This design was run with modified .lib files in place of the original ASAP7 PDK's. Gate delays, capacitances and power were changed (see the excerpt below), so these are not the results of the original ASAP7. The PDK's .lef, .gds and wire RC files are unchanged.

`src/rtl/mem_port_arbiter_if.sv`:
```
// Bundles the fetch, load/store and memory-side signals of mem_port_arbiter.
// The d_err signal exists only when MEM_ALIGN_CHECK_EN is defined.
interface mem_port_arbiter_if #(
  parameter int ADDR_W = 32,
  parameter int DATA_W = 32
);
  // fetch requester
  logic              if_req;
  logic [ADDR_W-1:0] if_addr;
  logic [DATA_W-1:0] if_rdata;
  logic              if_valid;

  // load/store requester
  logic              d_req;
  logic              d_we;
  logic [ADDR_W-1:0] d_addr;
  logic [DATA_W-1:0] d_wdata;
  logic [DATA_W-1:0] d_rdata;
  logic              d_done;
`ifdef MEM_ALIGN_CHECK_EN
  logic              d_err;
`endif

  // shared memory port
  logic              mem_en;
  logic              mem_we;
  logic [ADDR_W-1:0] mem_addr;
  logic [DATA_W-1:0] mem_wdata;
  logic [DATA_W-1:0] mem_rdata;

  logic              busy;

  // Arbiter side
  modport slave (
    input  if_req, if_addr, d_req, d_we, d_addr, d_wdata, mem_rdata,
    output if_rdata, if_valid, d_rdata, d_done,
`ifdef MEM_ALIGN_CHECK_EN
    output d_err,
`endif
    output mem_en, mem_we, mem_addr, mem_wdata, busy
  );

  // Requesters and memory side
  modport master (
    output if_req, if_addr, d_req, d_we, d_addr, d_wdata, mem_rdata,
    input  if_rdata, if_valid, d_rdata, d_done,
`ifdef MEM_ALIGN_CHECK_EN
    input  d_err,
`endif
    input  mem_en, mem_we, mem_addr, mem_wdata, busy
  );
endinterface

```
`src/rtl/mem_port_arbiter.sv`:
```
// Shares one single-port memory between instruction fetch and load/store with
// a fetch-fairness bit. Optional misaligned-data trap: define MEM_ALIGN_CHECK_EN.
module mem_port_arbiter #(
  parameter int ADDR_W  = 32,
  parameter int DATA_W  = 32,
  parameter int MEM_LAT = 1
) (
  input  logic                 clk,
  input  logic                 rst,
  mem_port_arbiter_if.slave    bus
);

  typedef enum logic [1:0] {
    IDLE   = 2'd0,
    ACC_IF = 2'd1,
    ACC_D  = 2'd2,
    DONE   = 2'd3
  } state_t;

  localparam int CNT_W = (MEM_LAT > 1) ? $clog2(MEM_LAT) : 1;
  localparam logic [CNT_W-1:0] CNT_LOAD = CNT_W'(MEM_LAT - 1);

  state_t            state, state_d;
  logic [CNT_W-1:0]  cnt;
  logic              fair_if;
  logic              is_data;
  logic              we_q;
  logic              err_q;
  logic [ADDR_W-1:0] addr_q;
  logic [DATA_W-1:0] wdata_q;
  logic [DATA_W-1:0] if_rdata_q;
  logic [DATA_W-1:0] d_rdata_q;

  logic              grant_if;
  logic              grant_data;
  logic              misalign;
  logic              in_access;
  logic              last_beat;

`ifdef MEM_ALIGN_CHECK_EN
  assign misalign = (bus.d_addr[1:0] != 2'b00);
`else
  assign misalign = 1'b0;
`endif

  assign in_access = (state == ACC_IF) || (state == ACC_D);
  assign last_beat = in_access && (cnt == '0);

  // Arbitration and next state. Data wins a tie unless fetch is owed a turn.
  always_comb begin
    // NOTE: every output of this block gets a default first so no latch is inferred.
    state_d    = state;
    grant_if   = 1'b0;
    grant_data = 1'b0;
    unique case (state)
      IDLE: begin
        if (bus.d_req && (!bus.if_req || !fair_if)) begin
          grant_data = 1'b1;
          state_d    = misalign ? DONE : ACC_D;
        end else if (bus.if_req) begin
          grant_if = 1'b1;
          state_d  = ACC_IF;
        end
      end
      ACC_IF, ACC_D: begin
        if (cnt == '0) state_d = DONE;
      end
      DONE:    state_d = IDLE;
      default: state_d = IDLE;
    endcase
  end

  // NOTE: asynchronous active-high reset; sequential state uses non-blocking assignments.
  always_ff @(posedge clk or posedge rst) begin
    if (rst) state <= IDLE;
    else     state <= state_d;
  end

  // Grant latching, latency counter, fairness bit and read-data capture.
  always_ff @(posedge clk or posedge rst) begin
    if (rst) begin
      cnt        <= '0;
      fair_if    <= 1'b0;
      is_data    <= 1'b0;
      we_q       <= 1'b0;
      err_q      <= 1'b0;
      addr_q     <= '0;
      wdata_q    <= '0;
      if_rdata_q <= '0;
      d_rdata_q  <= '0;
    end else begin
      if (grant_data) begin
        addr_q  <= bus.d_addr;
        we_q    <= bus.d_we;
        wdata_q <= bus.d_wdata;
        is_data <= 1'b1;
        err_q   <= misalign;
        cnt     <= CNT_LOAD;
        // A data grant with fetch also waiting owes fetch the next tie.
        if (bus.if_req) fair_if <= 1'b1;
      end else if (grant_if) begin
        addr_q  <= bus.if_addr;
        we_q    <= 1'b0;
        wdata_q <= '0;
        is_data <= 1'b0;
        err_q   <= 1'b0;
        cnt     <= CNT_LOAD;
        fair_if <= 1'b0;
      end

      if (in_access && (cnt != '0)) cnt <= cnt - 1'b1;

      if (last_beat) begin
        if (state == ACC_IF)  if_rdata_q <= bus.mem_rdata;
        else if (!we_q)       d_rdata_q  <= bus.mem_rdata;
      end
    end
  end

  // Strobes decode from state so a reset mid-access drops them at once.
  assign bus.mem_en    = in_access;
  assign bus.mem_we    = (state == ACC_D) && we_q;
  assign bus.mem_addr  = addr_q;
  assign bus.mem_wdata = wdata_q;
  assign bus.if_rdata  = if_rdata_q;
  assign bus.d_rdata   = d_rdata_q;
  assign bus.if_valid  = (state == DONE) && !is_data;
  assign bus.d_done    = (state == DONE) && is_data;
  assign bus.busy      = (state != IDLE);
`ifdef MEM_ALIGN_CHECK_EN
  assign bus.d_err     = (state == DONE) && err_q;
`endif

endmodule

```
`src/flat_wrapper.sv`:
```
// flat-port wrapper written by rule: the top's interface ports become plain ports
module mem_port_arbiter_flat 
#(
  parameter int ADDR_W  = 32,
  parameter int DATA_W  = 32,
  parameter int MEM_LAT = 1
)
  (clk, rst, bus_if_req, bus_if_addr, bus_d_req, bus_d_we, bus_d_addr, bus_d_wdata, bus_mem_rdata, bus_if_rdata, bus_if_valid, bus_d_rdata, bus_d_done, bus_mem_en, bus_mem_we, bus_mem_addr, bus_mem_wdata, bus_busy);
  mem_port_arbiter_if #(.ADDR_W(ADDR_W), .DATA_W(DATA_W)) bus_i ();
  input  logic clk;
  input  logic rst;
  input wire logic [$bits(bus_i.if_req)-1:0] bus_if_req;
  input wire logic [$bits(bus_i.if_addr)-1:0] bus_if_addr;
  input wire logic [$bits(bus_i.d_req)-1:0] bus_d_req;
  input wire logic [$bits(bus_i.d_we)-1:0] bus_d_we;
  input wire logic [$bits(bus_i.d_addr)-1:0] bus_d_addr;
  input wire logic [$bits(bus_i.d_wdata)-1:0] bus_d_wdata;
  input wire logic [$bits(bus_i.mem_rdata)-1:0] bus_mem_rdata;
  output wire logic [$bits(bus_i.if_rdata)-1:0] bus_if_rdata;
  output wire logic [$bits(bus_i.if_valid)-1:0] bus_if_valid;
  output wire logic [$bits(bus_i.d_rdata)-1:0] bus_d_rdata;
  output wire logic [$bits(bus_i.d_done)-1:0] bus_d_done;
  output wire logic [$bits(bus_i.mem_en)-1:0] bus_mem_en;
  output wire logic [$bits(bus_i.mem_we)-1:0] bus_mem_we;
  output wire logic [$bits(bus_i.mem_addr)-1:0] bus_mem_addr;
  output wire logic [$bits(bus_i.mem_wdata)-1:0] bus_mem_wdata;
  output wire logic [$bits(bus_i.busy)-1:0] bus_busy;
  assign bus_i.if_req = bus_if_req;
  assign bus_i.if_addr = bus_if_addr;
  assign bus_i.d_req = bus_d_req;
  assign bus_i.d_we = bus_d_we;
  assign bus_i.d_addr = bus_d_addr;
  assign bus_i.d_wdata = bus_d_wdata;
  assign bus_i.mem_rdata = bus_mem_rdata;
  assign bus_if_rdata = bus_i.if_rdata;
  assign bus_if_valid = bus_i.if_valid;
  assign bus_d_rdata = bus_i.d_rdata;
  assign bus_d_done = bus_i.d_done;
  assign bus_mem_en = bus_i.mem_en;
  assign bus_mem_we = bus_i.mem_we;
  assign bus_mem_addr = bus_i.mem_addr;
  assign bus_mem_wdata = bus_i.mem_wdata;
  assign bus_busy = bus_i.busy;
  mem_port_arbiter #(.ADDR_W(ADDR_W), .DATA_W(DATA_W), .MEM_LAT(MEM_LAT)) u_core (.clk(clk), .rst(rst), .bus(bus_i));
endmodule
```
`config.mk`:
```
export PLATFORM = asap7
export DESIGN_NAME = mem_port_arbiter_flat
export DESIGN_NICKNAME = d
export VERILOG_FILES = /design/src/rtl/mem_port_arbiter_if.sv /design/src/rtl/mem_port_arbiter.sv /design/src/flat_wrapper.sv
export SDC_FILE = /design/constraint.sdc
export NUM_CORES = 1
export LEC_CHECK = 0
export ABC_CLOCK_PERIOD_IN_PS = 313
export BC_NLDM_LIB_FILES = /design/modified/asap7sc7p5t_AO_RVT_FF_nldm_211120.lib /design/modified/asap7sc7p5t_INVBUF_RVT_FF_nldm_220122.lib /design/modified/asap7sc7p5t_OA_RVT_FF_nldm_211120.lib /design/modified/asap7sc7p5t_SIMPLE_RVT_FF_nldm_211120.lib /design/modified/asap7sc7p5t_SEQ_RVT_FF_nldm_220123.lib
export BUFFER_PORTS_ARGS = -buffer_cell BUFx2_ASAP7_75t_R
export CORE_MARGIN = 1.5
export CORE_UTILIZATION = 51
export CORNER = BC
export CTS_CLUSTER_DIAMETER = 25
export CTS_CLUSTER_SIZE = 20
export DETAILED_ROUTE_END_ITERATION = 10
export PLACE_DENSITY = 0.89
export SETUP_SLACK_MARGIN = 5.0
export SYNTH_ARGS = -nofsm -noshare
export SYNTH_HDL_FRONTEND = slang
export SYNTH_SLANG_ARGS = --single-unit
```
`constraint.sdc`:
```
# times in ps, capacitances in fF
create_clock -name clk -period 313 [get_ports clk]
set_input_delay 15.65 -clock clk [delete_from_list [all_inputs] [get_ports clk]]
set_output_delay 15.65 -clock clk [all_outputs]
set_load 0.5 [all_outputs]
```
`asap7_excerpts/config.mk`:
```
# Excerpt of asap7/config.mk
# A value set with ?= is a default, which the design's own settings replace.
export DONT_USE_CELLS          = *x1p*_ASAP7* *xp*_ASAP7*
export DONT_USE_CELLS          += SDF* ICG*
export IO_PLACER_H             ?= M4
export IO_PLACER_V             ?= M5
export MIN_ROUTING_LAYER       ?= M2
export MIN_CLK_ROUTING_LAYER   ?= M4
export MAX_ROUTING_LAYER       ?= M7
```
`asap7_excerpts/tech.lef`:
```
# Excerpt of asap7/lef/asap7_tech_1x_201209.lef
LAYER M1
  TYPE ROUTING ;
  DIRECTION VERTICAL ;
  PITCH 0.036 ;
  WIDTH 0.018 ;
END M1
LAYER M2
  TYPE ROUTING ;
  DIRECTION HORIZONTAL ;
  WIDTH 0.018 ;
  PITCH 0.045 0.036 ;
END M2
LAYER M3
  TYPE ROUTING ;
  DIRECTION VERTICAL ;
  PITCH 0.036 ;
  WIDTH 0.018 ;
END M3
LAYER M4
  TYPE ROUTING ;
  DIRECTION HORIZONTAL ;
  PITCH 0.048 ;
  WIDTH 0.024 ;
END M4
LAYER M5
  TYPE ROUTING ;
  DIRECTION VERTICAL ;
  PITCH 0.048 ;
  WIDTH 0.024 ;
END M5
LAYER M6
  TYPE ROUTING ;
  DIRECTION HORIZONTAL ;
  PITCH 0.064 ;
  WIDTH 0.032 ;
END M6
LAYER M7
  TYPE ROUTING ;
  DIRECTION VERTICAL ;
  PITCH 0.064 ;
  WIDTH 0.032 ;
  TYPE ROUTING ;
  DIRECTION VERTICAL ;
END M7
# Excerpt of asap7/lef/asap7sc7p5t_28_R_1x_220121a.lef
SITE asap7sc7p5t
  CLASS CORE ;
  SIZE 0.054 BY 0.270 ;
END asap7sc7p5t
```
`asap7_excerpts/setRC.tcl`:
```
# Excerpt of asap7/setRC.tcl
# Resistance in kohm and capacitance in fF, per um of wire. Final timing uses extracted values instead.
set_layer_rc -layer M2 -resistance 4.62311E-02 -capacitance 1.84542E-01
set_layer_rc -layer M3 -resistance 3.63251E-02 -capacitance 1.53955E-01
set_layer_rc -layer M4 -resistance 2.03083E-02 -capacitance 1.89434E-01
set_layer_rc -layer M5 -resistance 1.93005E-02 -capacitance 1.71593E-01
set_layer_rc -layer M6 -resistance 1.18619E-02 -capacitance 1.76146E-01
set_layer_rc -layer M7 -resistance 1.25311E-02 -capacitance 1.47030E-01
set_wire_rc -signal -resistance 3.23151E-02 -capacitance 1.73323E-01
set_wire_rc -clock -resistance 5.13971E-02 -capacitance 1.44549E-01
```
`asap7_excerpts/modified/cells.lib`:
```
/* Modified .lib (not the original ASAP7 values) */
/* An excerpt, not the whole library; the values are the modified ones that the flow read. Cells:
   for some kinds of gate, the type with the most total area after synthesis of run 1. Some cells of
   the worst setup path after synthesis of run 1 are included. Delay tables are given for some arcs
   of that path, cut to the rows and columns near its slews and loads. Where several tables fit an
   arc's edges, the slowest sets its delay; tables that set no delay on this path are left out. The
   other tables are samples, cut to their first index points. Units and nominal conditions, the same
   in each file, are given once. Other cells, attributes and tables are omitted. */
/* /design/modified/asap7sc7p5t_AO_RVT_FF_nldm_211120.lib (modified) */
library (asap7sc7p5t_AO_RVT_FF_nldm_211120) {
  delay_model : table_lookup;
  capacitive_load_unit (1,ff);
  leakage_power_unit : "1pW";
  time_unit : "1ps";
  voltage_unit : "1V";
  input_threshold_pct_fall : 50;
  input_threshold_pct_rise : 50;
  nom_voltage : 0.77;
  output_threshold_pct_fall : 50;
  output_threshold_pct_rise : 50;
  slew_lower_threshold_pct_fall : 10;
  slew_lower_threshold_pct_rise : 10;
  slew_upper_threshold_pct_fall : 90;
  slew_upper_threshold_pct_rise : 90;
  lu_table_template (delay_template_7x7_x1) {
    variable_1 : input_net_transition;
    variable_2 : total_output_net_capacitance;
  }
  cell (AO22x2_ASAP7_75t_R) {
    area : 0.1458;
    leakage_power () {
      value : 143.018;
    }
    pin (Y) {
      direction : output;
      function : "(A1 * A2) + (B1 * B2)";
      timing () {
        related_pin : "A1";
        timing_sense : positive_unate;
        timing_type : combinational;
        cell_rise (delay_template_7x7_x1) {
          index_1 ("5, 10");
          index_2 ("1.44, 2.88, 5.76");
          values ( \
            "19.0817, 22.1538, 27.3319", \
            "20.2045, 23.2579, 28.4512" \
          );
        }
      }
    }
    pin (A1) {
      direction : input;
      capacitance : 0.446709;
      rise_capacitance : 0.446709;
      fall_capacitance : 0.446431;
    }
    pin (A2) {
      direction : input;
      capacitance : 0.485506;
      rise_capacitance : 0.479705;
      fall_capacitance : 0.485506;
    }
    pin (B1) {
      direction : input;
      capacitance : 0.475317;
      rise_capacitance : 0.475317;
      fall_capacitance : 0.469433;
    }
    pin (B2) {
      direction : input;
      capacitance : 0.506037;
      rise_capacitance : 0.506037;
      fall_capacitance : 0.506009;
    }
  }
}
/* /design/modified/asap7sc7p5t_INVBUF_RVT_FF_nldm_220122.lib (modified) */
library (asap7sc7p5t_INVBUF_RVT_FF_nldm_211120) {
  lu_table_template (delay_template_7x7_x1) {
    variable_1 : input_net_transition;
    variable_2 : total_output_net_capacitance;
  }
  cell (BUFx2_ASAP7_75t_R) {
    area : 0.0729;
    leakage_power () {
      value : 119.161;
    }
    pin (Y) {
      direction : output;
      function : "A";
      timing () {
        related_pin : "A";
        timing_sense : positive_unate;
        timing_type : combinational;
        cell_fall (delay_template_7x7_x1) {
          index_1 ("5, 10, 20");
          index_2 ("5.76, 11.52");
          values ( \
            "14.3715, 19.5086", \
            "15.5632, 20.6987", \
            "17.8845, 22.9888" \
          );
        }
      }
    }
    pin (A) {
      direction : input;
      capacitance : 0.455863;
      rise_capacitance : 0.455863;
      fall_capacitance : 0.455598;
    }
  }
  cell (BUFx6f_ASAP7_75t_R) {
    area : 0.1458;
    pin (Y) {
      direction : output;
      function : "A";
      timing () {
        related_pin : "A";
        timing_sense : positive_unate;
        timing_type : combinational;
        cell_rise (delay_template_7x7_x1) {
          index_1 ("10, 20");
          index_2 ("2.88, 5.76, 11.52");
          values ( \
            "9.43885, 10.6895, 12.8444", \
            "11.3149, 12.5801, 14.7443" \
          );
        }
      }
    }
    pin (A) {
      direction : input;
      capacitance : 1.0532;
      rise_capacitance : 1.0532;
      fall_capacitance : 1.0504;
    }
  }
  cell (INVx1_ASAP7_75t_R) {
    area : 0.04374;
    leakage_power () {
      value : 34.5732;
    }
    pin (Y) {
      direction : output;
      function : "!A";
    }
    pin (A) {
      direction : input;
      capacitance : 0.738413;
      rise_capacitance : 0.738372;
      fall_capacitance : 0.738413;
    }
  }
  cell (INVx2_ASAP7_75t_R) {
    area : 0.05832;
    pin (Y) {
      direction : output;
      function : "!A";
      timing () {
        related_pin : "A";
        timing_sense : negative_unate;
        timing_type : combinational;
        cell_fall (delay_template_7x7_x1) {
          index_1 ("5, 10, 20");
          index_2 ("1.44, 2.88, 5.76");
          values ( \
            "4.02683, 5.58398, 8.63019", \
            "5.03001, 6.93023, 10.0409", \
            "6.32506, 8.86108, 12.7359" \
          );
        }
      }
    }
    pin (A) {
      direction : input;
      capacitance : 1.42609;
      rise_capacitance : 1.42505;
      fall_capacitance : 1.42609;
    }
  }
}
/* /design/modified/asap7sc7p5t_OA_RVT_FF_nldm_211120.lib (modified) */
library (asap7sc7p5t_OA_RVT_FF_nldm_211120) {
  lu_table_template (delay_template_7x7_x1) {
    variable_1 : input_net_transition;
    variable_2 : total_output_net_capacitance;
  }
  power_lut_template (power_template_7x7_x1) {
    variable_1 : input_transition_time;
    variable_2 : total_output_net_capacitance;
  }
  cell (OA21x2_ASAP7_75t_R) {
    area : 0.10206;
    leakage_power () {
      value : 147.991;
    }
    pin (Y) {
      direction : output;
      function : "(A1 * B) + (A2 * B)";
      timing () {
        related_pin : "B";
        timing_sense : positive_unate;
        timing_type : combinational;
        when : "(A1 * !A2)";
        cell_rise (delay_template_7x7_x1) {
          index_1 ("10, 20");
          index_2 ("1.44, 2.88");
          values ( \
            "17.8242, 20.4755", \
            "19.6889, 22.3364" \
          );
        }
      }
      internal_power () {
        related_pin : "B";
        when : "(!A1 * A2)";
        rise_power (power_template_7x7_x1) {
          index_1 ("5, 10, 20");
          index_2 ("1.44, 2.88, 5.76");
          values ( \
            "0.234366, 0.245212, 0.257298", \
            "0.227998, 0.238124, 0.250852", \
            "0.222864, 0.23011, 0.234574" \
          );
        }
      }
    }
    pin (A1) {
      direction : input;
      capacitance : 0.655458;
      rise_capacitance : 0.646727;
      fall_capacitance : 0.655458;
    }
    pin (A2) {
      direction : input;
      capacitance : 0.687399;
      rise_capacitance : 0.687399;
      fall_capacitance : 0.687326;
    }
    pin (B) {
      direction : input;
      capacitance : 0.6745;
      rise_capacitance : 0.6745;
      fall_capacitance : 0.667007;
    }
  }
}
/* /design/modified/asap7sc7p5t_SIMPLE_RVT_FF_nldm_211120.lib (modified) */
library (asap7sc7p5t_SIMPLE_RVT_FF_nldm_250407) {
  lu_table_template (delay_template_7x7) {
    variable_1 : input_net_transition;
    variable_2 : total_output_net_capacitance;
  }
  power_lut_template (power_template_7x7) {
    variable_1 : input_transition_time;
    variable_2 : total_output_net_capacitance;
  }
  cell (AND3x1_ASAP7_75t_R) {
    area : 0.08748;
    cell_leakage_power : 60.6134;
    leakage_power () {
      value : 60.6134;
    }
    pin (Y) {
      direction : output;
      function : "(A * B * C)";
      timing () {
        related_pin : "A";
        timing_sense : positive_unate;
        timing_type : combinational;
        cell_rise (delay_template_7x7) {
          index_1 ("5, 10");
          index_2 ("0.72, 1.44");
          values ( \
            "12.0258, 13.9803", \
            "12.9845, 14.9281" \
          );
        }
      }
    }
    pin (A) {
      direction : input;
      capacitance : 0.744787;
      rise_capacitance : 0.743761;
      fall_capacitance : 0.744787;
    }
    pin (B) {
      direction : input;
      capacitance : 0.69819;
      rise_capacitance : 0.69819;
      fall_capacitance : 0.685455;
    }
    pin (C) {
      direction : input;
      capacitance : 0.735775;
      rise_capacitance : 0.735775;
      fall_capacitance : 0.722165;
    }
  }
  cell (NAND2x1_ASAP7_75t_R) {
    area : 0.08748;
    cell_leakage_power : 136.553;
    leakage_power () {
      value : 136.553;
    }
    pin (Y) {
      direction : output;
      function : "(!A) + (!B)";
      timing () {
        related_pin : "B";
        timing_sense : negative_unate;
        timing_type : combinational;
        cell_rise (delay_template_7x7) {
          index_1 ("10, 20");
          index_2 ("0.72, 1.44");
          values ( \
            "9.91091, 12.5938", \
            "12.7587, 16.3068" \
          );
        }
      }
      internal_power () {
        related_pin : "B";
        rise_power (power_template_7x7) {
          index_1 ("5, 10");
          index_2 ("0.72, 1.44");
          values ( \
            "0.163165, 0.178392", \
            "0.148816, 0.162027" \
          );
        }
      }
    }
    pin (A) {
      direction : input;
      capacitance : 0.981872;
      rise_capacitance : 0.981872;
      fall_capacitance : 0.951232;
    }
    pin (B) {
      direction : input;
      capacitance : 0.9833;
      rise_capacitance : 0.981835;
      fall_capacitance : 0.9833;
    }
  }
  cell (NOR2x1_ASAP7_75t_R) {
    area : 0.08748;
    cell_leakage_power : 46.3316;
    leakage_power () {
      value : 46.3316;
    }
    pin (Y) {
      direction : output;
      function : "(!A * !B)";
      timing () {
        related_pin : "A";
        timing_sense : negative_unate;
        timing_type : combinational;
        cell_rise (delay_template_7x7) {
          index_1 ("5, 10, 20");
          index_2 ("0.72, 1.44");
          values ( \
            "6.86443, 8.7756", \
            "8.09743, 10.0696", \
            "9.68593, 12.0373" \
          );
        }
      }
    }
    pin (A) {
      direction : input;
      capacitance : 0.882446;
      rise_capacitance : 0.852728;
      fall_capacitance : 0.882446;
    }
    pin (B) {
      direction : input;
      capacitance : 0.894394;
      rise_capacitance : 0.894394;
      fall_capacitance : 0.892806;
    }
  }
  cell (OR3x1_ASAP7_75t_R) {
    area : 0.08748;
    cell_leakage_power : 110.666;
    leakage_power () {
      value : 110.666;
    }
    pin (Y) {
      direction : output;
      function : "(A) + (B) + (C)";
      timing () {
        related_pin : "C";
        timing_sense : positive_unate;
        timing_type : combinational;
        cell_fall (delay_template_7x7) {
          index_1 ("10, 20, 40");
          index_2 ("0.72, 1.44, 2.88");
          values ( \
            "16.0934, 18.0949, 21.4163", \
            "17.4215, 19.4138, 22.7368", \
            "19.4113, 21.4694, 24.8883" \
          );
        }
      }
    }
    pin (A) {
      direction : input;
      capacitance : 0.607936;
      rise_capacitance : 0.607936;
      fall_capacitance : 0.606794;
    }
    pin (B) {
      direction : input;
      capacitance : 0.570264;
      rise_capacitance : 0.559358;
      fall_capacitance : 0.570264;
    }
    pin (C) {
      direction : input;
      capacitance : 0.601029;
      rise_capacitance : 0.588842;
      fall_capacitance : 0.601029;
    }
  }
  cell (TIEHIx1_ASAP7_75t_R) {
    area : 0.04374;
    cell_leakage_power : 1.23673;
    leakage_power () {
      value : 1.23673;
    }
    pin (H) {
      direction : output;
      function : "1";
    }
  }
}
/* /design/modified/asap7sc7p5t_SEQ_RVT_FF_nldm_220123.lib (modified) */
library (asap7sc7p5t_SEQ_RVT_FF_nldm_220123) {
  lu_table_template (delay_template_7x7) {
    variable_1 : input_net_transition;
    variable_2 : total_output_net_capacitance;
  }
  power_lut_template (passive_power_template_7x1) {
    variable_1 : input_transition_time;
  }
  cell (DFFASRHQNx1_ASAP7_75t_R) {
    area : 0.37908;
    leakage_power () {
      value : 291.727;
    }
    pin (QN) {
      direction : output;
      function : "IQN";
      timing () {
        related_pin : "CLK";
        timing_sense : non_unate;
        timing_type : rising_edge;
        cell_rise (delay_template_7x7) {
          index_1 ("5, 10");
          index_2 ("0.72, 1.44");
          values ( \
            "31.0329, 33.9997", \
            "32.3056, 35.2808" \
          );
        }
      }
    }
    pin (CLK) {
      direction : input;
      capacitance : 0.568562;
      rise_capacitance : 0.568562;
      fall_capacitance : 0.568343;
      internal_power () {
        when : "(!D * !RESETN * !SETN * !QN)";
        rise_power (passive_power_template_7x1) {
          index_1 ("5, 10");
          values ( \
            "0.270945, 0.267025" \
          );
        }
      }
    }
    pin (D) {
      direction : input;
      capacitance : 0.704475;
      rise_capacitance : 0.704475;
      fall_capacitance : 0.701177;
    }
    pin (RESETN) {
      direction : input;
      capacitance : 0.907287;
      rise_capacitance : 0.907287;
      fall_capacitance : 0.904342;
    }
    pin (SETN) {
      direction : input;
      capacitance : 1.31584;
      rise_capacitance : 1.31318;
      fall_capacitance : 1.31584;
    }
    ff (IQN,IQNN) {
      clear : "!SETN";
      clocked_on : "CLK";
      next_state : "!D";
      preset : "!RESETN";
    }
  }
}
```
# results with the modified .lib
## Word-level counts from Yosys, hierarchy flattened

Index checks and enable logic that the tools add are counted.

- $add $sub $neg: 1
- Equal/unequal tests: 6
- Multiplexer cells: 20
- Bitwise logic cells: 3
- Reductions and logical operators: 20

Operator list:

| operator | count |
|---|---|
| $mux 32 | 4 |
| $mux 1 | 12 |
| $logic_and 1x1->1 | 6 |
| $mux 2 | 3 |
| $pmux 2 s3 | 1 |
| $reduce_and 2->1 | 3 |
| $eq 2x2->1 const B | 2 |
| $ne 2x2->1 const B | 2 |
| $reduce_bool 2->1 | 2 |
| $logic_not 1->1 | 3 |
| $ne 3x2->1 const B | 1 |
| $not 1->1 | 3 |
| $reduce_and 3->1 | 1 |
| $reduce_bool 3->1 | 1 |
| $eq 2x1->1 const B | 1 |
| $logic_not 2->1 | 1 |
| $logic_or 1x1->1 | 2 |
| $reduce_or 2->1 | 1 |
| $sub 1x1->1 const B | 1 |

- Register bits: 134
- Input port bits: 133
- Output and inout bits: 133
- Word-level logic and storage cells: 59

## Logic depth before layout (Yosys ltp)

Gate-level depths: netlist of run 1.

- Depth in word-level cells: 8
- Gate-level depth with buffers: 8
- Gate-level depth less buffers: 5

## Worst setup path after synthesis of run 1

Ideal clock, no wire load.

- Path type: register -> register
- Start point: register u_core.state[0]
- End point: register u_core.d_rdata_q[0], in the netlist u_core.bus.d_rdata[0]
- Library setup time: 12.3 ps
- Data arrival time: 130.5 ps
- Data required time: 300.7 ps
- Setup slack: 170.1 ps
- Stages on the path, launching flop included: 8
- Path buffers: 3
- Clock period less this slack: 142.9 ps
- Path through: DFFASRHQNx1 -> BUFx6f -> INVx2 -> OR3x1 -> BUFx2 -> BUFx2 -> NAND2x1 -> OA21x2

- Cells in the longest elaborated chain, start to end: 4
- Elaborated cells on any way between the ends: 6
- Classes of those cells: eq/ne (2); bitwise (1); reduce/logical (3)

RTL lines:

| what | RTL line | RTL |
|---|---|---|
| from (decl) | mem_port_arbiter.sv:23 | `state_t state, state_d;` |
| from (signal assigned) | mem_port_arbiter.sv:76 | `else state <= state_d;` |
| $eq 2x1->1 / $eq 2x2->1 (equally long branches) | mem_port_arbiter.sv:46, mem_port_arbiter.sv:114 |  |
| $logic_or 1x1->1 | mem_port_arbiter.sv:46 | `assign in_access = (state == ACC_IF) \|\| (state == ACC_D);` |
| $logic_and 1x1->1 | mem_port_arbiter.sv:47 | `assign last_beat = in_access && (cnt == '0);` |
| $reduce_and 3->1 (no source line) (*) | -- |  |
| to (signal assigned) | mem_port_arbiter.sv:115 | `else if (!we_q) d_rdata_q <= bus.mem_rdata;` |
| to (decl) | mem_port_arbiter.sv:32 | `logic [DATA_W-1:0] d_rdata_q;` |

Every way passes the cells marked *; elsewhere a longest branch is shown, timed or not.
A chain may end at the register's enable or synchronous reset.

## Final worst setup path of run 1

- Start point: register u_core.state[0]
- End point: output bus_mem_en

- Cells in the longest elaborated chain, start to end: 2
- Elaborated cells on any way between the ends: 3
- Classes of those cells: eq/ne (2); reduce/logical (1)

RTL lines:

| what | RTL line | RTL |
|---|---|---|
| $eq 2x1->1 / $eq 2x2->1 (equally long branches) | mem_port_arbiter.sv:46 |  |
| $logic_or 1x1->1 (*) | mem_port_arbiter.sv:46 |  |
| to (decl) | flat_wrapper.sv:23 | `output wire logic [$bits(bus_i.mem_en)-1:0] bus_mem_en;` |

Marked as above.

## The excerpt's cells in the synthesized netlist of run 1

Instances and area:

| cell | count | area (sq um) |
|---|---|---|
| DFFASRHQNx1 | 133 | 50.418 |
| OA21x2 | 65 | 6.634 |
| NAND2x1 | 69 | 6.036 |
| INVx1 | 137 | 5.992 |
| AO22x2 | 33 | 4.811 |
| BUFx2 | 20 | 1.458 |
| BUFx6f | 5 | 0.729 |
| AND3x1 | 3 | 0.262 |
| OR3x1 | 2 | 0.175 |
| NOR2x1 | 1 | 0.087 |
| INVx2 | 1 | 0.058 |
| TIEHIx1 | 1 | 0.044 |
| types not in the excerpt (9) | 119 | 13.574 |
| all cells | 589 | 90.279 |

## Cell delays on the worst setup path before layout of run 1

Ideal clock, no wire load.

- Path type: register -> register
- Launch clock arrival: 0.0 ps

Arcs:

| cell | timing arc | edges | input transition (ps) | fanout | output load (fF) | arc delay (ps) | output arrival (ps) |
|---|---|---|---|---|---|---|---|
| DFFASRHQNx1 | CLK->QN | rise->rise | 0.0 | 1 | 1.05 | 31.1 | 31.1 |
| BUFx6f | A->Y | rise->rise | 13.2 | 6 | 5.66 | 11.3 | 42.4 |
| INVx2 | A->Y | rise->fall | 6.8 | 8 | 4.43 | 7.7 | 50.1 |
| OR3x1 | C->Y | fall->fall | 11.1 | 1 | 0.46 | 15.5 | 65.6 |
| BUFx2 | A->Y | fall->fall | 5.7 | 10 | 6.85 | 15.5 | 81.1 |
| BUFx2 | A->Y | fall->fall | 14.7 | 10 | 9.24 | 19.8 | 100.9 |
| NAND2x1 | B->Y | fall->rise | 19.0 | 1 | 0.67 | 12.3 | 113.1 |
| OA21x2 | B->Y | rise->rise | 15.0 | 1 | 0.70 | 17.4 | 130.5 |

- Data arrival time: 130.5 ps
- Data required time: 300.7 ps
- Setup slack: 170.1 ps

# results with the modified .lib
==> results of run 1 <==
[cell families after synthesis]
group	Yosys count
AOI/OAI and AO/OA	200
buffers and inverters	179
DFF	133
other	1
and+or+nand+nor	76
[worst max path at each step]
stage                     from                 endpoint  slack [ps]  cells past startpoint
3_3_place_gp   u_core.state[0]  u_core.bus.if_rdata[29]         106                      4
3_5_place_dp   u_core.state[0]  u_core.bus.if_rdata[29]         102                      4
2_1_floorplan              rst    u_core.bus.d_rdata[0]          40                      1
5_1_grt        u_core.state[0]               bus_mem_en          57                      4
4_1_cts        u_core.state[0]               bus_mem_en          72                      4
6_report       u_core.state[0]               bus_mem_en          65                      4
[flip-flops by register name, summed over array words and instances (netlist names)]
| name | flops |
|---|---|
| u_core.bus.d_rdata | 32 |
| u_core.we_q | 1 |
| u_core.bus.mem_addr | 32 |
| u_core.state | 2 |
| u_core.fair_if | 1 |
| u_core.is_data | 1 |
| u_core.bus.mem_wdata | 32 |
| u_core.bus.if_rdata | 32 |
[worst register-to-register path, delay by kind of cell, from the launching register on]
kind | cells | stage delay (ps)
simple gates | 2 | 63
flops | 1 | 31
compound gates | 2 | 88
buf+inv | 3 | 43
[layer usage]
metal  routed length (um)  vias to the layer above
M1                      -                     2967
M2                    779                     4409
M3                   1470                      900
M4                    492                      166
M5                    155                        2
M6                      0                        0
M7                      0                        -
[power groups by stage]
stage / Clock (mW) / Combinational, mW / Sequential (mW)
4_1_cts: 0.683 / 1.62 / 1.07
5_1_grt: 0.705 / 1.76 / 1.09
3_3_place_gp: 0 / 1.45 / 1.06
6_report: 0.686 / 1.68 / 1.08
2_1_floorplan: 0 / 1.03 / 1.05
3_5_place_dp: 0 / 1.47 / 1.07
[cell usage in the layout (no fill, tap or decap), drive strengths merged]
| cell type | instances |
|---|---|
| CKINVDC | 3 |
| OA21 | 65 |
| NOR2 | 1 |
| AO211 | 1 |
| AO21 | 36 |
| BUF | 521 |
| NAND2 | 69 |
| OA211 | 1 |
| AOI22 | 32 |
| OR3 | 2 |
| TIEHI | 133 |
| INV | 151 |
| DFFASRHQN | 133 |
| AND3 | 3 |
| AO22 | 33 |
| AOI21 | 32 |
| AND2 | 1 |
[area by class of cell]
type	instances	area, um2	share of cell area [%]
tap	96	2.80	2.03
timing repair buffer	504	37.0	26.9
clock inverter	15	2.08	1.51
sequential	133	50.4	36.6
clock buffer	17	3.37	2.44
multi-input combinational	276	30.1	21.8
inverter	139	6.15	4.47
tie	133	5.82	4.22
[through the flow]
step | cell area (um2) | util, % | std cells
6_report | 138 | 80.0 | 1313
5_1_grt | 138 | 80.0 | 1313
4_1_cts | 137 | 79.5 | 1300
3_5_place_dp | 116 | 67.1 | 1051
3_3_place_gp | 116 | 67.1 | 1051
2_1_floorplan | 96.1 | - | 721
[what timing repair did]
| action | CTS | global route |
|---|---|---|
| hold buffers | 217 | 13 |
| endpoints found under the hold margin | 129 | 9 |
| resized for setup | 0 | 0 |
==> out/metrics.csv, run 1 <==
stage,metric,value,unit
layout,final.fill_count,612,
power_and_ir_drop,power.density,25000,mW/mm2
timing,timing.slew.headroom,36.6,%
synthesis,synthesis.area,90.3,um2
critical_path,category_of_cells_accounting_for_the_largest_share_of_critical_path_delay,simple AND/OR/NAND/NOR gates,
grt,maximum_number_of_pins_on_one_net_before_global_route_repair,76,
timing,worst_pin_slew,203,ps
critical_path,worst_setup_path_end_kind,primary output,
cts,clock_path_buffers,2,
timing,timing.final.crit_period,248,ps
synthesis,post_synth_xor_area_fraction,0,%
synthesis,largest_family_of_logic_cells_by_synthesized_area,compound AO/OA/AOI/OAI gates,
power_and_ir_drop,vdd_drop_max,10.2,mV
synthesis,netlist_instances,589,
critical_path,timing.critical_path.fanout_max,35,
critical_path,setup_crit_path_kind,reg -> out,
floorplanning,die-area,266,um2
placement,dp_hpwl,1710,um
floorplanning,chipWidth,16.3,um
power_and_ir_drop,net-switching-power,1.30,mW
routing,drt_via_density,6.43,
synthesis,post_synth_fa_ha_maj_area_fraction,0,%
cts,clkLatencyLatePin,41,ps
timing,fin_crit_sh,79.1,%
floorplanning,io_pins,266,
floorplanning,initial_utilization,52.4,%
critical_path,slowest_cp_cell,NAND2x1_ASAP7_75t_R,
min_path,timing.hold.worst.class,in -> reg,
routing,route.detailed.wl_per_inst,2.21,um
critical_path,rr_endpoint,u_core.bus.mem_addr[8],
cts,cts_num_sinks,133,
critical_path,critPathBufInv,2,
min_path,whs_path_depth,4,
critical_path,r2r_cells,7,
grt,globalRoutem2Util,24.7,%
critical_path,slowest_delay,53,ps
routing,number_of_optimization_iterations_in_the_first_detailed_route_pass,4,
synthesis,synth-main-ff-cell,DFFASRHQNx1_ASAP7_75t_R,
routing,dr.first_iter.drc_count,190,
grt,use_m4,6.79,%
routing,detailroute.via_count,8444,
synthesis,synthMostInstantiatedCell,INVx1_ASAP7_75t_R,
grt,first_global_vias,8139,
layout,design.final.nets,1337,
cts,ctsHtreeMaxLevel,4,
synthesis,post-synth-top-area-fraction,55.8,%
timing,final_hold_viol_count,0,
job,maxCapViolations,0,
routing,route.detailed.drc,0,
timing,finalSetupViolations,0,
routing,finalWirelength,2900,um
cts,post-cts-setup-buffers,0,
critical_path,reg2reg_slack,76,ps
timing,final-max-slew-violation-count,0,
grt,top_usage_layer,M3,
grt,gr-usage-m3,27.3,%
power_and_ir_drop,seq_power_share,31.3,%
routing,antenna_left,0,
cts,tritoncts.num_buffers,17,
grt,grt_pass1_wl,4340,um
synthesis,ys_ff_latch,133,
placement,routabilityCongestion,0.584,
timing,setup-tns-final,0,ps
critical_path,critPathMostFrequentCell,NAND2x1_ASAP7_75t_R,
layout,drive_gt1_share,52.7,%
grt,gr-usage-all-layers,12.9,%
power_and_ir_drop,internal-power,2.15,mW
timing,fin_worst_hold_slack,0.526,ps
placement,preCtsSetupSlack,102,ps
timing,top_achievable_clock_speed,4040,MHz
critical_path,worst_path_required_time,297,ps
critical_path,critical_path.reg2reg.startpoint,u_core.state[1],
timing,layout_setup_ws,65.3,ps
layout,num_antenna_cells,0,
placement,port_buffers,265,
synthesis,synth.lib_cells_used.distinct,21,
layout,area_delta_synth_final,52.6,%
timing,setup_repair_after_global_routing_missed_its_margin,false,
synthesis,async_reset_ff_share,100,%
floorplanning,row_count,48,
cts,clk_pin_slew_worst_paths,14,ps
power_and_ir_drop,clockPowerShare,19.9,%
min_path,hold_path.startpoint,bus_d_wdata[24],
outcome,status,finished clean,
grt,gr-total-overflow,0,
cts,cts_tree,built,
cts,clk_tree_root_cell,BUFx4_ASAP7_75t_R,
timing,setup_skew_after_layout,2.65,ps
synthesis,synth_sequential_area_ratio,55.8,%
floorplanning,die_height,16.3,um
min_path,endpoint_of_the_worst_hold_timing_path,u_core.bus.mem_wdata[24],
synthesis,synth.largest_area_cell,DFFASRHQNx1_ASAP7_75t_R,
power_and_ir_drop,fin_total_pwr,3.45,mW
floorplanning,core_area,172,um2
synthesis,synth-simple-area-share,7.43,%
synthesis,largest_cells_by_area_after_synthesis,"DFFASRHQNx1_ASAP7_75t_R 56%, OA21x2_ASAP7_75t_R 7.3%, NAND2x1_ASAP7_75t_R 6.7%, INVx1_ASAP7_75t_R 6.6%, AO22x2_ASAP7_75t_R 5.3%",
synthesis,synth_compound_gate_area_share,25.9,%
synthesis,yosys_warnings,1,
power_and_ir_drop,sw_frac_of_total,37.6,%
synthesis,synthesized_area_per_cell,0.153,um2
power_and_ir_drop,p_leak,89.1,nW
critical_path,worst_endpoint_data_arrival_time,232,ps
critical_path,worstSetupStartpointType,register,
critical_path,timing.critical_path.cells,INVx2 > NAND2x1 > NAND2x1 > BUFx2,
power_and_ir_drop,comb_power_share,48.8,%
synthesis,post_synth_most_frequent_cells,"137 x INVx1_ASAP7_75t_R, 133 x DFFASRHQNx1_ASAP7_75t_R, 69 x NAND2x1_ASAP7_75t_R",
Note: power is estimated with default switching activity, not from simulation.
==> inputs of run 2 (changes only) <==
Settings changed: ABC_CLOCK_PERIOD_IN_PS 313 to 244.
Clock period 313 ps to 244 ps, I/O delays scaled along.
# results with the modified .lib
==> out/metrics.csv, run 2 (synthesis results as in run 1) <==
stage,metric,value,unit,change
cts,clkLatencyLatePin,44,ps,+3 ps
layout,design.final.nets,1403,,+4.9%
cts,cts_resized,0,,unchanged
layout,num_antenna_cells,0,,unchanged
timing,setup-tns-final,0,ps,unchanged
floorplanning,die-area,266,um2,unchanged
cts,clk_tree_root_cell,BUFx4_ASAP7_75t_R,,
floorplanning,chipWidth,16.3,um,unchanged
floorplanning,initial_utilization,52.4,%,unchanged
cts,tritoncts.num_buffers,17,,unchanged
layout,final_core_utilization,83.2,%,+3.2 points
cts,cts_tree,built,,
critical_path,r2r_cells,6,,-1
floorplanning,row_count,48,,unchanged
critical_path,reg2reg_slack,19,ps,-57 ps
timing,finalSetupViolations,0,,unchanged
routing,route.detailed.drc,0,,unchanged
min_path,timing.hold.worst.class,in -> async,,
timing,final_hold_viol_count,4,,+4
critical_path,worst_setup_path_end_kind,register,,
routing,drt_via_density,6.61,,+2.9%
job,maxCapViolations,0,,unchanged
grt,grt_pass1_wl,4460,um,+2.8%
placement,routabilityCongestion,0.579,,-0.89%
grt,first_global_vias,7980,,-2.0%
timing,top_achievable_clock_speed,4440,MHz,
timing,final-max-slew-violation-count,0,,unchanged
timing,timing.slew.headroom,60.7,%,+24 points
critical_path,slowest_delay,50,ps,-3 ps
routing,detailroute.via_count,9122,,+8.0%
layout,drive_gt1_share,55.1,%,+2.4 points
critical_path,setup.worst_path.end,u_core.bus.mem_addr[29],,
routing,finalWirelength,3420,um,+18%
layout,layout_commonest_cell,BUFx2_ASAP7_75t_R,,
routing,antenna_left,0,,unchanged
cts,clk_pin_slew_worst_paths,11,ps,-3 ps
outcome,status,finished with violations,,
layout,area_delta_synth_final,58.7,%,
grt,gr-usage-all-layers,13.4,%,+0.53 points
critical_path,timing.critical_path.cells,AND2x4 > OA211x2 > BUFx6f > AOI21x1 > AOI22x1 > BUFx2,,
cts,clock_path_buffers,2,,unchanged
critical_path,slowest_cp_cell,DFFASRHQNx1_ASAP7_75t_R,,
grt,maximum_number_of_pins_on_one_net_before_global_route_repair,57,,-25%
power_and_ir_drop,power.density,32500,mW/mm2,+30%
floorplanning,io_pins,266,,unchanged
timing,fin_crit_sh,92.2,%,
outcome,violations,negative hold slack,,
floorplanning,core_area,172,um2,unchanged
critical_path,worstSetupStartpointType,register,,
timing,worst_pin_slew,126,ps,-77.0 ps
cts,cts_num_sinks,133,,unchanged
layout,fin_area,143,um2,+4.0%
cts,ctsHtreeMaxLevel,4,,unchanged
critical_path,worst_endpoint_data_arrival_time,262,ps,+30 ps
critical_path,critical_path.reg2reg.startpoint,u_core.state[0],,
placement,dp_hpwl,1790,um,+4.4%
timing,timing.final.crit_period,225,ps,
timing,setup_skew_after_layout,6.07,ps,+3.43 ps
critical_path,setup_crit_path_kind,reg -> reg,,
grt,gr-total-overflow,0,,unchanged
routing,dr.first_iter.drc_count,277,,+46%
power_and_ir_drop,p_leak,94.5,nW,+6.1%
critical_path,crit_start,u_core.state[0],,
critical_path,worst_path_required_time,281,ps,-17 ps
layout,mostFrequentLayoutCells,"555 x BUFx2_ASAP7_75t_R, 136 x INVx1_ASAP7_75t_R, 133 x DFFASRHQNx1_ASAP7_75t_R, 133 x TIEHIx1_ASAP7_75t_R, 69 x NAND2x1_ASAP7_75t_R",,
floorplanning,die_height,16.3,um,unchanged
routing,route.detailed.wl_per_inst,2.48,um,+12%
critical_path,timing.critical_path.fanout_max,56,,+60%
critical_path,rr_endpoint,u_core.bus.mem_addr[29],,
routing,number_of_optimization_iterations_in_the_first_detailed_route_pass,4,,unchanged
placement,port_buffers,265,,unchanged
placement,placed_cell_area,116,um2,+0.66%
timing,setup_repair_after_global_routing_missed_its_margin,false,,
power_and_ir_drop,vdd_drop_max,10.4,mV,+2.0%
timing,fin_worst_hold_slack,-1.28,ps,-1.81 ps
[run 2: cell count changes in the layout (fill, tap and decap cells not counted)]
cell,before,now
INVx2_ASAP7_75t_R,2,1
CKINVDCx8_ASAP7_75t_R,1,0
BUFx3_ASAP7_75t_R,6,8
BUFx6f_ASAP7_75t_R,3,7
CKINVDCx5p33_ASAP7_75t_R,2,4
INVx4_ASAP7_75t_R,3,2
BUFx2_ASAP7_75t_R,495,555
BUFx12_ASAP7_75t_R,0,1
[run 2: what timing repair did]
action / 4_1_cts / 5_1_grt
setup buffers: 0 / 0
hold buffers: 221 / 69
setup endpoints to repair: 0 / 0
endpoints found under the hold margin: 154 / 43
[run 2: area by class of cell]
| cell class | count | area [um2] |
|---|---|---|
| clock buffer | 18 | 3.60 |
| fill | 612 | 28.9 |
| multi-input combinational | 276 | 30.1 |
| timing repair buffer | 570 | 42.2 |
| tie | 133 | 5.82 |
| inverter | 139 | 6.15 |
| clock inverter | 14 | 2.26 |
| sequential | 133 | 50.4 |
| tap | 96 | 2.80 |
[run 2: where the power goes]
group          internal [mW]  leakage (nW)  switching, mW  total (mW)
clock                  0.487          5.92          0.429       0.916
combinational           1.27          64.3           1.08        2.35
sequential              1.15          24.3          0.250        1.40
total                   2.90          94.5           1.76        4.66
[run 2: worst min path at each step]
| stage | endpoint | slack, ps | start |
|---|---|---|---|
| final | u_core.bus.mem_addr[20] | -1 | rst |
| after global routing | u_core.fair_if | -0.8 | bus_if_req |
| after CTS | u_core.bus.mem_addr[29] | -13 | bus_d_addr[29] |
| after detailed placement | u_core.bus.mem_wdata[2] | 26 | bus_d_wdata[2] |
| after global placement | u_core.bus.mem_wdata[24] | 26 | bus_d_wdata[24] |
| after floorplan | u_core.bus.mem_wdata[0] | 17 | bus_d_wdata[0] |
[run 2: routing by layer]
layer  global-route usage, %  wire, um  share of wire (%)
M6                         0         1              0.029
M2                      25.3       873                 26
M5                      5.02       272                8.0
M4                      7.41       588                 17
M3                      28.2      1680                 49
M7                         0         0                  0
[run 2: through the flow]
stage	worst slack, ps	instances	power [mW]
final	18.9	1379	4.66
after global routing	20.4	1379	4.79
after CTS	37.4	1310	4.45
after detailed placement	59.3	1057	3.29
after global placement	64.1	1057	3.25
after floorplan	101	721	2.67
[run 2: worst max-delay path: cells and delay by family (launching register included)]
family	cells	cell delay (ps)
AO/OA/AOI/OAI	3	88
flip-flops	1	50
buffers and inverters	2	32
AND/OR/NAND/NOR	1	17
==> inputs of run 3 (changes only) <==
Settings changed: ABC_CLOCK_PERIOD_IN_PS 244 to 280, CORE_UTILIZATION 51 to 55, PLACE_DENSITY 0.89 to 0.95.
Clock period 244 ps to 280 ps, I/O delays scaled along.
# results with the modified .lib
==> out/metrics.csv, run 3 (synthesis results as in run 1) <==
stage,metric,value,unit,change
outcome,status,finished with violations,,
outcome,violations,negative hold slack,,
timing,final-max-slew-violation-count,0,,unchanged
floorplanning,die-area,250,um2,-6.0%
routing,detailroute.via_count,9098,,-0.26%
floorplanning,chipWidth,15.8,um,-3.0%
routing,number_of_optimization_iterations_in_the_first_detailed_route_pass,4,,unchanged
cts,clk_pin_slew_worst_paths,10,ps,about the same
timing,finalSetupViolations,0,,unchanged
floorplanning,io_pins,266,,unchanged
layout,multiInputGateArea,30.1,um2,unchanged
placement,routabilityCongestion,0.590,,+1.9%
timing,layout_setup_ws,55.9,ps,+36.9 ps
layout,num_antenna_cells,0,,unchanged
layout,finish.cell_count_without_fillers,1329,,-3.6%
timing,fin_worst_hold_slack,-7.48,ps,-6.20 ps
layout,drive_gt1_share,53.4,%,-1.7 points
power_and_ir_drop,vdd_drop_max,8.73,mV,-16%
critical_path,slowest_cp_cell,OA211x2_ASAP7_75t_R,,
timing,setup_repair_after_global_routing_missed_its_margin,false,,
cts,ctsHtreeMaxLevel,4,,unchanged
grt,gr-total-overflow,0,,unchanged
timing,setup-tns-final,0,ps,unchanged
timing,timing.final.crit_period,224,ps,-0.931 ps
floorplanning,initial_utilization,55.6,%,+3.1 points
cts,tritoncts.num_buffers,17,,unchanged
critical_path,worst_setup_path_end_kind,register,,
layout,regArea,50.4,um2,unchanged
layout,final.fill_count,508,,-17%
power_and_ir_drop,internal-power,2.43,mW,-16%
grt,maximum_number_of_pins_on_one_net_before_global_route_repair,60,,+5.3%
timing,worst_pin_slew,206,ps,+80.0 ps
routing,drt_via_density,6.85,,+3.5%
power_and_ir_drop,clockPowerShare,19.7,%,about the same
grt,gr-usage-all-layers,14.6,%,+1.2 points
power_and_ir_drop,net-switching-power,1.48,mW,-16%
floorplanning,row_count,47,,-2.1%
critical_path,setup_crit_path_kind,reg -> reg,,
floorplanning,core_area,162,um2,-5.7%
routing,route.detailed.drc,0,,unchanged
job,maxCapViolations,0,,unchanged
floorplanning,die_height,15.8,um,-3.0%
grt,grt_pass1_wl,4540,um,+2.0%
layout,mostFrequentLayoutCells,"509 x BUFx2_ASAP7_75t_R, 136 x INVx1_ASAP7_75t_R, 133 x DFFASRHQNx1_ASAP7_75t_R, 133 x TIEHIx1_ASAP7_75t_R, 69 x NAND2x1_ASAP7_75t_R",,
placement,port_buffers,265,,unchanged
timing,fin_crit_sh,80.1,%,-12 points
power_and_ir_drop,power.density,28200,mW/mm2,-13%
layout,area_delta_synth_final,53.7,%,
critical_path,timing.critical_path.fanout_max,38,,-32%
routing,route.detailed.wl_per_inst,2.49,um,+0.51%
timing,final_hold_viol_count,7,,+3
routing,dr.first_iter.drc_count,277,,unchanged
cts,clkLatencyLatePin,42,ps,-2 ps
critical_path,slowest_delay,62,ps,+13 ps
timing,top_achievable_clock_speed,4460,MHz,+0.42%
grt,first_global_vias,8167,,+2.3%
timing,setup_skew_after_layout,3.29,ps,-2.79 ps
power_and_ir_drop,comb_power_share,49.1,%,-1.3 points
cts,cts_tree,built,,
routing,antenna_left,0,,unchanged
timing,timing.slew.headroom,35.7,%,-25 points
critical_path,worst_path_required_time,317,ps,+37 ps
cts,cts_num_sinks,133,,unchanged
power_and_ir_drop,p_leak,90.7,nW,-4.0%
min_path,timing.hold.worst.class,in -> async,,
cts,cts_resized,0,,unchanged
cts,clk_tree_root_cell,BUFx4_ASAP7_75t_R,,
power_and_ir_drop,sw_frac_of_total,37.8,%,about the same
layout,design.final.nets,1355,,-3.4%
layout,layout_commonest_cell,BUFx2_ASAP7_75t_R,,
critical_path,worstSetupStartpointType,register,,
placement,dp_hpwl,1740,um,-2.9%
critical_path,timing.critical_path.cells,AND2x4 > OA211x2 > BUFx6f > AOI21x1 > AOI22x1 > BUFx2,,
power_and_ir_drop,seq_power_share,31.2,%,+1.2 points
critical_path,worst_endpoint_data_arrival_time,261,ps,about the same
cts,clock_path_buffers,2,,unchanged
layout,final_core_utilization,85.5,%,+2.2 points
placement,numPlacedInstances,1053,,-0.38%
routing,finalWirelength,3310,um,-3.1%
placement,preCtsSetupSlack,79.3,ps,+20.0 ps
==> run 3: cell count changes in the layout (fill, tap and decap cells not counted), sizes merged <==
cell,before,now
BUF,588,540
CKINVDC,4,1
INV,149,152
==> run 3: worst paths after layout <==
check,start,endpoint,slack (ps),depth (start not counted)
max reg2reg,u_core.state[0],u_core.bus.mem_addr[21],56,6
min in group clk,bus_if_addr[11],u_core.bus.mem_addr[11],-0.3,4
max,u_core.state[0],u_core.bus.mem_addr[21],56,6
max in group asynchronous,rst,u_core.bus.d_rdata[16],185,4
min reg2reg,u_core.bus.mem_addr[20],u_core.bus.mem_addr[20],43,2
min,rst,u_core.bus.mem_addr[20],-7,3
==> run 3: layer usage <==
layer / vias to the layer above / wire, um / GRT usage, %
M7: - / 4 / 0
M6: 4 / 3 / 0
M5: 6 / 224 / 4.86
M4: 223 / 595 / 8.02
M3: 1191 / 1630 / 30.8
M2: 4671 / 856 / 28.0
M1: 3003 / - / -
==> run 3: critical path, delay by kind of cell, from the launching register on <==
family | cells | cell delay, ps
compound gates | 3 | 97
buf+inv | 2 | 39
flops | 1 | 50
simple gates | 1 | 18
==> run 3: timing repair <==
| action | 4_1_cts | 5_1_grt |
|---|---|---|
| setup buffers | 0 | 0 |
| hold endpoints to repair | 140 | 22 |
| hold buffers | 220 | 24 |
==> run 3: layout make-up <==
| cell class | instances | share of cell area [%] |
|---|---|---|
| Inverter | 139 | 4.43 |
| Tie cell | 133 | 4.19 |
| Clock buffer | 18 | 2.59 |
| Multi-Input combinational cell | 276 | 21.7 |
| Tap cell | 94 | 1.97 |
| Clock inverter | 14 | 1.06 |
| Timing Repair Buffer | 522 | 27.8 |
| Sequential cell | 133 | 36.3 |
==> run 3: through the flow <==
stage	hold slack (ps)	power, mW	instance area, um2
2_1_floorplan	19.2	2.33	96.1
4_1_cts	-9.88	3.79	137
3_3_place_gp	27.8	2.82	116
6_report	-7.48	3.91	139
5_1_grt	-5.34	4.02	139
3_5_place_dp	28.0	2.85	116
==> run 3: power by group through the flow <==
stage | registers, mW | logic, mW | clock network [mW]
global placement | 1.20 | 1.62 | 0
floorplan | 1.18 | 1.15 | 0
global route | 1.23 | 2.00 | 0.791
CTS | 1.20 | 1.83 | 0.762
detailed placement | 1.20 | 1.65 | 0
finish | 1.22 | 1.92 | 0.771
